### config.mk
export PLATFORM = ihp-sg13g2
export DESIGN_NAME = la_fork4
export DESIGN_NICKNAME = d
export VERILOG_FILES = /design/src/rtl/la_fork4.sv
export SDC_FILE = /design/constraint.sdc
export NUM_CORES = 1
export LEC_CHECK = 0
export BUFFER_PORTS_ARGS = -buffer_cell sg13g2_buf_1
export CELL_PAD_IN_SITES_DETAIL_PLACEMENT = 1
export CELL_PAD_IN_SITES_GLOBAL_PLACEMENT = 1
export CORE_AREA = 25 25 88 91
export CTS_BUF_LIST = sg13g2_buf_8
export CTS_CLUSTER_DIAMETER = 80
export DETAILED_ROUTE_END_ITERATION = 8
export DIE_AREA = 0 0 113 116
export GPL_TIMING_DRIVEN = 0
export PLACE_DENSITY = 0.69
export RECOVER_POWER = 100
export SYNTH_ARGS = -nofsm -noshare
export SYNTH_HDL_FRONTEND = slang
export SYNTH_SLANG_ARGS = --single-unit
### constraint.sdc
create_clock -name clk -period 0.95 [get_ports clk]
set_input_delay 0.1425 -clock clk [delete_from_list [all_inputs] [get_ports clk]]
set_output_delay 0.1425 -clock clk [all_outputs]
set_load 0.1 [all_outputs]
### src/rtl/la_fork4.sv
// One-to-four lazy fork: captures one upstream payload and holds it until every
// destination selected by its mask has taken it, then accepts the next one.
module la_fork4 #(
   parameter              PROP = "DEFAULT",
   parameter int unsigned DW   = 8
) (
   input  logic          clk,
   input  logic          nreset,
   input  logic          in_valid,
   output logic          in_ready,
   input  logic [DW-1:0] in_data,
   input  logic [3:0]    in_mask,
   output logic [3:0]    out_valid,
   input  logic [3:0]    out_ready,
   output logic [DW-1:0] out_data,
   output logic          busy
);

   localparam logic [0:0] ST_IDLE = 1'b0;
   localparam logic [0:0] ST_BUSY = 1'b1;

   logic [3:0]    pending_q;
   logic [3:0]    pending_nxt;
   logic [DW-1:0] data_q;
   logic [DW-1:0] data_nxt;
   logic [3:0]    remain_c;
   logic [0:0]    state_c;
   logic          up_xfer_c;
   logic          unused_prop;

   // PROP only selects an implementation variant elsewhere; reduced here so it is referenced
   assign unused_prop = ^PROP;

   // State is implied by the pending set rather than kept in a separate register
   always_comb begin
      remain_c    = 4'b0000;
      state_c     = ST_IDLE;
      in_ready    = 1'b0;
      up_xfer_c   = 1'b0;
      pending_nxt = pending_q;
      data_nxt    = data_q;

      remain_c = pending_q & ~out_ready;
      state_c  = (pending_q != 4'b0000) ? ST_BUSY : ST_IDLE;

      // Accept when nothing would still be owed after this cycle's handshakes
      case (state_c)
         ST_IDLE: in_ready = 1'b1;
         ST_BUSY: in_ready = (remain_c == 4'b0000);
         default: in_ready = 1'b0;
      endcase

      up_xfer_c = in_valid & in_ready;

      if (up_xfer_c) begin
         pending_nxt = in_mask;
         data_nxt    = in_data;
      end else begin
         pending_nxt = remain_c;
      end
   end

   always_ff @(posedge clk or negedge nreset) begin
      if (!nreset) begin
         pending_q <= 4'b0000;
         data_q    <= '0;
      end else begin
         pending_q <= pending_nxt;
         data_q    <= data_nxt;
      end
   end

   assign out_valid = pending_q;
   assign out_data  = data_q;
   assign busy      = |pending_q;

endmodule

# After elaboration in Yosys (flattened, before gate mapping)
# Cells that the tools add are included.
[op_classes]
n_mux = 3
bitwise_logic = 4
reduce_logical = 3
[op_table]
columns = ["cell", "n"]
rows = [
  ["AND 4 bit", 1],
  ["logical NOT 4 bit", 1],
  ["two-way mux 4 bit", 1],
  ["NOT 4 bit", 1],
  ["nonzero test 4 bit", 1],
  ["OR reduction 4 bit", 1],
  ["case mux 1 bit (2 select lines)", 1],
  ["AND 1 bit", 1],
  ["two-way mux 1 bit", 1],
  ["NOT 1 bit", 1],
]
[word_totals]
register_bits = 12
input_bits = 19
output_inout_bits = 14
elab_cells = 12

# Depth between registers and ports, before layout
# Gate-level depths: netlist of run 1.
[depth]
ltp_word = 6
depth_mapped = 5
ltp_nobuf = 4

# Worst setup path after synthesis of run 1
# OpenSTA, ideal clock, no wires.
[synth_timing]
kind = "register -> register"
from = "register pending_q[3], in the netlist out_valid[3]"
to = "register data_q[0], in the netlist out_data[0]"
setup_time_ns = 0.126
arrival_time_ns = 1.832
t_required_ns = 0.824
setup_slack_ns = -1.008
path_stages_with_launch = 6
n_path_buf = 1
period_less_slack_ns = 1.958
path_cell_list = "dfrbpq_1 -> nor2b_2 -> nor4_2 -> and2_2 -> buf_8 -> mux2_1"
[synth_between]
elab_chain_cells = 5
elab_cells_between_ends = 7
classes_between = "2 x mux; 3 x bitwise; 2 x reduce/logical"
[synth_rtl]
columns = ["item", "line", "rtl"]
rows = [
  ["start, declared", "22", "logic [3:0] pending_q;"],
  ["start signal, assigned", "68", "pending_q <= pending_nxt;"],
  ["nonzero test 4 bit", "44", "state_c = (pending_q != 4'b0000) ? ST_BUSY : ST_IDLE;"],
  ["two-way mux 1 bit", "44", ""],
  ["NOT 1 bit", "47", "case (state_c)"],
  ["case mux 1 bit (2 select lines) *", "47", ""],
  ["via in_ready", "10", "output logic in_ready,"],
  ["AND 1 bit *", "53", "up_xfer_c = in_valid & in_ready;"],
  ["end signal, assigned", "69", "data_q <= data_nxt;"],
  ["end, declared", "24", "logic [DW-1:0] data_q;"],
]
# Mark *: on every way through the listed nets, which the timed path passes. The rest lies on a longest branch.
# A chain may end at the register's enable or synchronous reset.

# Worst setup path in the final report of run 1
[layout_timing]
from = "register pending_q[2], in the netlist out_valid[2]"
to = "register data_q[0], in the netlist out_data[0]"
[layout_between]
elab_chain_cells = 5
elab_cells_between_ends = 7
classes_between = "2 x mux; 3 x bitwise; 2 x reduce/logical"
[layout_rtl]
columns = ["item", "line"]
rows = [
  ["nonzero test 4 bit", "44"],
  ["two-way mux 1 bit", "44"],
  ["NOT 1 bit", "47"],
  ["case mux 1 bit (2 select lines) *", "47"],
  ["AND 1 bit *", "53"],
]
# Every way passes the cells marked *; elsewhere a longest branch is shown, timed or not.

==> reports/qor.txt, run 1 <==
FF-to-FF End -> out_data[0]
Critical path data required time -> 0.96 ns
Initial Util -> 22.6%
Final period util -> 105%
Drt wl/cell -> 32.0 um
Nets -> 95
FF/Latch Area -> 593 um2
Ports -> 33
Grt ovf -> 0
R2R cell count -> 6
Final WL -> 2400 um
Synth Net Count -> 51
Clock Tree Buf Depth -> 2
Tightest Pin Transition -> 0.427 ns
Relative slew slack -> 83.0%
Worst-path clk slew -> 0.03 ns
Vias in the first global route -> 421
Tap cells -> 0
Layout area overhead -> 47.1%
Die area -> 0.0131 mm2
Mapped Cells -> 32
DRC Markers -> 0
Clock sink total -> 12
LEAKAGE -> 170 nW
WS Path Type -> reg -> reg
H-tree depth -> 1
Synth cell types -> 10
Inserted Diodes -> 0
Setup crit start -> out_valid[2]
Slew Viols, Final -> 0
DR iter-0 viols -> 8
CTS tree -> built
# rows -> 17
Peak supply drop -> 6310 uV
Final Hold Violating Endpoints -> 0
PortBufs -> 32
CTS buffer count -> 3
Metal2 Track Usage GR -> 6.82%
Seq cells post-synth -> 12
PD cells -> 1540 mW/mm2
Initial antenna violation count -> 0
Max-fanout violation count -> 0
Worst hold-check path type -> in -> reg
Metal4 Use GR -> 0%
Metal3 GRT Util -> 3.61%
Seq/Total Area, Yosys -> 64.9%
Worst Clk Skew -> 0.00174 ns
CP startpoint kind -> flip-flop
First-pass GRT wire length -> 3430 um
DP HPWL -> 2070 um
Worst R2R Setup Slack -> -0.05 ns
Max FO, Critical Path -> 8
DP Area -> 0.00117 mm2
Layout cell share with drive strength beyond 1 -> 25.3%
Hold buffer count at cts -> 0
Max frequency -> 1000 MHz
Die W -> 113 um
Global-route usage over all layers -> 2.53%
R2R Path Start -> out_valid[2]
Core area -> 0.00401 mm2
Crit. End Element -> flip-flop
Root buf cell -> buf_8
RSZ-0062 raised after global routing -> true
Largest net degree at the start of global routing -> 9
Via count -> 398
Die H -> 116 um
Detail Route Antenna Nets -> 0
Post-route minimum period -> 0.997 ns
Gpl congestion -> 0.532
YS warnings -> 1
Finish-stage setup viols -> 8
Area of the multi-input gates -> 298 um2
Failing checks -> negative setup slack
1st-pass router iterations -> 4
Tot Pwr -> 0.00205 W
Worst-Skew Late Latency -> 0.13 ns
Max-cap viol count -> 0
Status -> complete, but fails checks
Global route hottest layer -> Metal2
Final instance area -> 0.00133 mm2
Setup ws final -> -0.0470 ns
Syn_area_per_cell -> 28.3 um2
Cell area after synthesis -> 905 um2
End point of the critical path -> out_data[0]
# fillers -> 284
WP data arrival -> 1.00 ns
Via density -> 5.31
## per-stage QoR
step                cells  utilization, %  TNS, ns  worst slack, ns  hold slack, ns
global placement       64            28.6   -0.156          -0.0265           0.307
global route           75            33.2    -1.06           -0.120           0.207
CTS                    73            32.8   -0.364          -0.0618           0.198
floorplan              32               -   -10.44           -0.874           0.240
detailed placement     67            29.1    -1.94           -0.268           0.310
finish                 75            33.2   -0.309          -0.0470           0.201
## worst max-delay path: stages (launching register included)
cell and delay, ns:
dfrbpq_2 0.18, nor2b_2 0.09, nor4_2 0.16, and2_2 0.15, buf_8 0.08, buf_16 0.07
mux2_1 0.15
## layer usage
| layer | up-vias | wire length, um |
|---|---|---|
| Metal5 | - | 0 |
| Metal4 | 0 | 52 |
| Metal3 | 8 | 1000 |
| Metal2 | 179 | 1340 |
| Metal1 | 211 | - |
## cell families after synthesis
logic type      synth area share, %
compound gates                 5.61
buf+inv                        2.61
flops                          64.9
mux                            16.4
simple gates                   10.4
## flip-flops by register name (all words and copies together) (netlist names)
| signal | cells |
|---|---|
| out_data | 8 |
| out_valid | 4 |
## area by class of cell
class	instances	share of cell area (%)
clock buffers	3	5.31
flip-flops and latches	12	44.6
clock inverters	1	0.409
repair buffers	39	25.6
plain buffers	1	1.77
multi-input cells	19	22.3
## synth_stat cells
library cell | number | area [um2]
dfrbpq_1 | 12 | 588
mux2_1 | 6 | 109
a21o_1 | 4 | 50.8
nor2b_2 | 3 | 38.1
mux2_2 | 2 | 39.9
and2_2 | 1 | 10.9
buf_8 | 1 | 23.6
nor2b_1 | 1 | 9.07
nor4_2 | 1 | 21.8
or4_1 | 1 | 14.5
## how the worst min path moves through the flow
stage / start / endpoint / slack (ns) / cells past startpoint
2_1_floorplan: nreset / out_data[0] / 0.24 / 0
3_3_place_gp: out_data[1] / out_data[1] / 0.31 / 1
3_5_place_dp: out_data[1] / out_data[1] / 0.31 / 1
4_1_cts: in_data[6] / out_data[6] / 0.20 / 2
5_1_grt: in_mask[1] / out_valid[1] / 0.21 / 2
6_report: in_mask[1] / out_valid[1] / 0.20 / 2
## cells in the final DEF, fill, tap and decap left out
| master | synthesis | routed |
|---|---|---|
| nor4_2 | 1 | 1 |
| dfrbpq_2 | 0 | 3 |
| mux2_2 | 2 | 2 |
| nor2b_2 | 3 | 4 |
| buf_2 | 0 | 2 |
| buf_16 | 0 | 1 |
| buf_8 | 1 | 5 |
| and2_2 | 1 | 1 |
| dfrbpq_1 | 12 | 9 |
| buf_1 | 0 | 35 |
| a21o_1 | 4 | 4 |
| mux2_1 | 6 | 6 |
| or4_1 | 1 | 1 |
| inv_1 | 0 | 1 |
## report_power, final
part | switching [W] | total [W] | internal, W
combinational | 0.000597 | 0.000814 | 0.000217
sequential | 0.0000388 | 0.000883 | 0.000844
clock | 0.000122 | 0.000358 | 0.000236
## repair_timing
| action | in CTS | in global routing |
|---|---|---|
| pin swaps | 2 | 4 |
| setup endpoints to repair | 11 | 12 |
| setup buffers | 2 | 2 |
| gates resized for setup | 8 | 2 |
No activity file was read; power rests on OpenSTA's default activity.
==> inputs of run 2 (changes only) <==
- clock period: 0.95 -> 0.8 ns (I/O delays scaled with it)
==> reports/qor.txt, run 2 (synthesis gave the netlist of run 1 again) <==
Max-fanout violation count -> 0 (unchanged)
Final Hold Violating Endpoints -> 0 (unchanged)
Final period util -> 122% (+17 points)
Max-cap viol count -> 0 (unchanged)
Worst hold-check path type -> in -> reg
DP Area -> 0.00117 mm2 (+0.16%)
Layout cell share with drive strength beyond 1 -> 39.2% (+14 points)
Clock sink total -> 12 (unchanged)
Worst-path clk slew -> 0.03 ns (about the same)
Vias in the first global route -> 457 (+8.6%)
Most frequent cells in the layout -> 28 x buf_1, 12 x buf_2, 8 x dfrbpq_1
Clock group share of total power -> 17.0% (-0.4 points)
H-tree depth -> 1 (unchanged)
Metal2 WL -> 1330 um (-1.0%)
Tightest Pin Transition -> 0.238 ns (-0.189 ns)
Detail Route Antenna Nets -> 0 (unchanged)
Drt wl/cell -> 30.0 um (-6.1%)
R2R Path Start -> out_valid[2]
Layout area overhead -> 54.1%
Finish-stage setup viols -> 14 (+6)
RSZ-0062 raised after global routing -> true
DR iter-0 viols -> 8 (unchanged)
Final WL -> 2370 um (-1.1%)
Sw frac -> 36.2% (-0.71 points)
Status -> complete, but fails checks
Root buf cell -> buf_8
# rows -> 17 (unchanged)
Core area -> 0.00401 mm2 (unchanged)
# fillers -> 287 (+1.1%)
PortBufs -> 32 (unchanged)
Critical path data required time -> 0.81 ns (-0.15 ns)
Tap cells -> 0 (unchanged)
Setup ws final -> -0.175 ns (-0.128 ns)
Die area -> 0.0131 mm2 (unchanged)
Slew Viols, Final -> 0 (unchanged)
Largest register FFs -> 8 (unchanged)
Power Internal -> 0.00160 W (+23%)
Largest net degree at the start of global routing -> 9 (unchanged)
Most common cell after layout, fill and taps aside -> buf_1
PD cells -> 1790 mW/mm2 (+16%)
Sequential power share -> 41.8% (-1.2 points)
Tot Pwr -> 0.00250 W (+22%)
Nets -> 99 (+4.2%)
First-pass GRT wire length -> 3410 um (-0.44%)
Final instance area -> 0.00140 mm2 (+4.8%)
WP data arrival -> 0.98 ns (-0.02 ns)
CP startpoint kind -> flip-flop
Die W -> 113 um (unchanged)
Failing checks -> negative setup slack
Crit. End Element -> flip-flop
Global-route usage over all layers -> 2.61% (+0.078 points)
Via count -> 386 (-3.0%)
Worst hold start -> in_mask[3]
Post-route minimum period -> 0.975 ns (-0.0221 ns)
Setup crit start -> out_valid[2]
Inserted Diodes -> 0 (unchanged)
Ports -> 33 (unchanged)
Wire length on Metal4 -> 0 um (-100%)
DRC Markers -> 0 (unchanged)
Relative slew slack -> 90.5% (+7.5 points)
WS Path Type -> reg -> reg
Routed length on Metal3 -> 1040 um (+4.0%)
Max frequency -> 1030 MHz (+2.3%)
1st-pass router iterations -> 2 (-2)
Peak supply drop -> 5360 uV (-15%)
Psw -> 0.000905 W (+19%)
Die H -> 116 um (unchanged)
Gpl congestion -> 0.533 (+0.17%)
CTS tree -> built
Max FO, Critical Path -> 8 (unchanged)
Initial antenna violation count -> 0 (unchanged)
DP HPWL -> 2050 um (-0.94%)
Power share of the combinational group -> 41.2% (+1.6 points)
Worst Clk Skew -> 0.00253 ns (+0.000782 ns)
Initial Util -> 22.6% (unchanged)
LEAKAGE -> 167 nW (-1.7%)
Grt ovf -> 0 (unchanged)
CTS buffer count -> 3 (unchanged)
Via density -> 4.89 (-7.9%)
Clock Tree Buf Depth -> 2 (unchanged)
Worst-Skew Late Latency -> 0.13 ns (about the same)
run 2: per-layer routing:
metal | GRT usage (%) | vias to the layer above | share of wire, %
Metal5 | 0 | - | 0
Metal4 | 0 | 0 | 0
Metal3 | 4.03 | 0 | 44
Metal2 | 6.65 | 168 | 56
Metal1 | - | 218 | -
run 2: worst paths after layout:
| kind | end | slack [ns] | depth (start not counted) |
|---|---|---|---|
| worst max-delay path | out_data[6] | -0.17 | 6 |
| worst min-delay path | out_valid[3] | 0.18 | 2 |
| worst max register to register | out_data[6] | -0.17 | 6 |
| worst min register to register | out_data[1] | 0.32 | 1 |
| max in group asynchronous | out_valid[3] | 0.34 | 2 |
| min in group asynchronous | out_valid[1] | 0.32 | 2 |
run 2: area by class of cell:
class | count | area, um2 | share of cell area (%)
Sequential cell | 12 | 595 | 42.7
Timing Repair Buffer | 43 | 405 | 29.0
Multi-Input combinational cell | 19 | 296 | 21.2
Clock buffer | 3 | 70.8 | 5.07
Buffer | 1 | 23.6 | 1.69
Clock inverter | 1 | 5.44 | 0.390
run 2: power groups by stage:
| stage | Clock, W | Combinational (W) | Sequential, W |
|---|---|---|---|
| 3_5_place_dp | 0 | 0.000914 | 0.00106 |
| 4_1_cts | 0.000439 | 0.00102 | 0.00105 |
| 2_1_floorplan | 0 | 0.000250 | 0.00155 |
| 3_3_place_gp | 0 | 0.000901 | 0.00105 |
| 5_1_grt | 0.000463 | 0.00107 | 0.00106 |
| 6_report | 0.000426 | 0.00103 | 0.00105 |
run 2: stage by stage:
| stage | TNS [ns] | util, % | std cells | setup slack, ns | hold WS [ns] |
|---|---|---|---|---|---|
| after floorplan | -12.42 | - | 32 | -1.02 | 0.217 |
| after global placement | -1.89 | 28.6 | 64 | -0.179 | 0.307 |
| after detailed placement | -3.79 | 29.1 | 67 | -0.421 | 0.312 |
| after CTS | -2.08 | 34.4 | 79 | -0.192 | 0.174 |
| after global routing | -2.96 | 34.8 | 79 | -0.260 | 0.177 |
| final | -1.89 | 34.8 | 79 | -0.175 | 0.177 |
run 2: timing repair:
item / CTS / global route
gates resized for setup: 13 / 9
hold buffers: 0 / 0
setup buffers: 8 / 0
setup endpoints to repair: 15 / 23
pin swaps: 4 / 3
run 2: critical path, cell delays in order (launching register included):
cell and delay [ns]:
dfrbpq_2 0.18, nor2b_2 0.08, nor4_2 0.15, and2_2 0.15, buf_8 0.08, buf_16 0.07, mux2_1 0.15
==> inputs of run 3 (changes only) <==
- REMOVE_ABC_BUFFERS: default -> 1
==> reports/qor.txt, run 3 (synthesis gave the netlist of run 1 again) <==
Nets -> 95 (-4.0%)
Clock group share of total power -> 16.8% (-0.2 points)
Post-place setup slack -> -0.377 ns (+0.0439 ns)
Final Instance Count excl. Fillers -> 74 (-6.3%)
Die H -> 116 um (unchanged)
Finish-stage setup viols -> 14 (unchanged)
Setup ws final -> -0.173 ns (+0.00148 ns)
Slowest CP cell -> dfrbpq_2
Die area -> 0.0131 mm2 (unchanged)
Detail Route Antenna Nets -> 0 (unchanged)
Tap cells -> 0 (unchanged)
Max FO, Critical Path -> 8 (unchanged)
Ports -> 33 (unchanged)
Worst-path clk slew -> 0.03 ns (about the same)
Post-route minimum period -> 0.973 ns (-0.00148 ns)
Crit-path cells -> nor2b_2, nor4_2, and2_2, buf_8, mux2_2
Final WL -> 2280 um (-4.0%)
Cell count after placement -> 67 (unchanged)
Core area -> 0.00401 mm2 (unchanged)
Worst R2R Setup Slack -> -0.17 ns (about the same)
Worst Clk Skew -> 0.000867 ns (-0.00166 ns)
Status -> complete, but fails checks
CTS tree -> built
Critical path data required time -> 0.81 ns (about the same)
DR iter-0 viols -> 7 (-1)
Psw -> 0.000884 W (-2.3%)
DRC Markers -> 0 (unchanged)
Setup crit start -> out_valid[2]
Layout area overhead -> 44.5%
Clock Tree Buf Depth -> 2 (unchanged)
Most frequent cells in the layout -> 30 x buf_1, 10 x dfrbpq_1, 7 x buf_2
WP data arrival -> 0.98 ns (about the same)
WS Path Type -> reg -> reg
Slew Viols, Final -> 0 (unchanged)
Tightest Pin Transition -> 0.423 ns (+0.185 ns)
Initial antenna violation count -> 0 (unchanged)
H-tree depth -> 1 (unchanged)
Relative slew slack -> 83.1% (-7.4 points)
R2R Path Start -> out_valid[2]
Largest register FFs -> 8 (unchanged)
Crit. End Element -> flip-flop
Most common cell after layout, fill and taps aside -> buf_1
Worst hold start -> in_mask[1]
Via count -> 378 (-2.1%)
Worst-Skew Late Latency -> 0.12 ns (about the same)
Power Internal -> 0.00154 W (-3.4%)
Power share of the combinational group -> 40.1% (-1.1 points)
Worst hold-check path type -> in -> reg
Max frequency -> 1030 MHz (+0.15%)
PortBufs -> 32 (unchanged)
PD cells -> 1860 mW/mm2 (+3.5%)
Gpl congestion -> 0.497 (-6.7%)
1st-pass router iterations -> 3 (+1)
Drt wl/cell -> 30.8 um (+2.5%)
Final period util -> 122% (-0.19 points)
Sequential power share -> 43.1% (+1.3 points)
Failing checks -> negative setup slack
Cell count of the worst hold path -> 2 (unchanged)
Root buf cell -> buf_8
Initial Util -> 22.6% (unchanged)
Max-cap viol count -> 0 (unchanged)
CTS buffer count -> 3 (unchanged)
Vias in the first global route -> 428 (-6.3%)
DP HPWL -> 2010 um (-2.1%)
CP startpoint kind -> flip-flop
RSZ-0062 raised after global routing -> true
Via density -> 5.11 (+4.5%)
# rows -> 17 (unchanged)
Global-route usage over all layers -> 2.41% (-0.20 points)
Inserted Diodes -> 0 (unchanged)
Layout cell share with drive strength beyond 1 -> 29.7% (-9.5 points)
Sw frac -> 36.4% (+0.26 points)
Final Hold Violating Endpoints -> 0 (unchanged)
Peak supply drop -> 6240 uV (+17%)
Largest net degree at the start of global routing -> 9 (unchanged)
LEAKAGE -> 171 nW (+2.6%)
Max-fanout violation count -> 0 (unchanged)
Grt ovf -> 0 (unchanged)
Largest stage delay, worst path -> 0.18 ns (about the same)
Die W -> 113 um (unchanged)
R2R cell count -> 5 (-1)
Clock sink total -> 12 (unchanged)
First-pass GRT wire length -> 3270 um (-4.2%)
-- run 3: cell types whose count changed in the layout (fill, tap and decap cells not counted), sizes merged --
cell	previous run	this run
buf	47	43
inv	1	0
-- run 3: final timing paths --
check / end
max: out_data[2]
min: out_valid[1]
max reg2reg: out_data[2]
min reg2reg: out_data[4]
max in group asynchronous: out_data[2]
min in group asynchronous: out_valid[3]
-- run 3: stage by stage --
step	utilization [%]	instance area, um2	hold slack (ns)	power [W]	TNS, ns
after global routing	32.6	1310	0.180	0.00251	-2.59
after floorplan	-	882	0.217	0.00178	-14.57
final	32.6	1310	0.176	0.00243	-1.94
after global placement	27.8	1110	0.305	0.00193	-2.29
after detailed placement	28.5	1140	0.306	0.00194	-3.59
after CTS	31.5	1260	0.172	0.00241	-2.02
-- run 3: repair_timing --
action,in CTS,in global routing
gates resized for setup,10,8
setup endpoints to repair,17,22
pin swaps,2,2
hold buffers,0,0
setup buffers,1,3
-- run 3: power by group through the flow --
stage	sequential (W)	clock, W	combinational [W]
detailed placement	0.00105	0	0.000891
global route	0.00106	0.000441	0.00101
global placement	0.00104	0	0.000883
floorplan	0.00155	0	0.000232
finish	0.00105	0.000407	0.000974
CTS	0.00105	0.000419	0.000944
-- run 3: cell type report --
type,count,area (um2)
Fill cell,288,2700
Sequential cell,12,591
Timing Repair Buffer,40,352
Multi-Input combinational cell,19,294
Clock buffer,3,70.8
-- run 3: worst max-delay path, delay by kind of cell (launching register included) --
| family | cells | cell delay (ns) |
|---|---|---|
| buffers and inverters | 1 | 0.09 |
| flip-flops | 1 | 0.18 |
| multiplexers | 1 | 0.17 |
| AND/OR/NAND/NOR | 3 | 0.41 |
-- run 3: layer usage --
layer | routed length, um | global-route usage (%) | vias up
Metal1 | - | - | 207
Metal2 | 1330 | 6.12 | 171
Metal3 | 950 | 3.75 | 0
Metal4 | 0 | 0 | 0
Metal5 | 0 | 0 | -
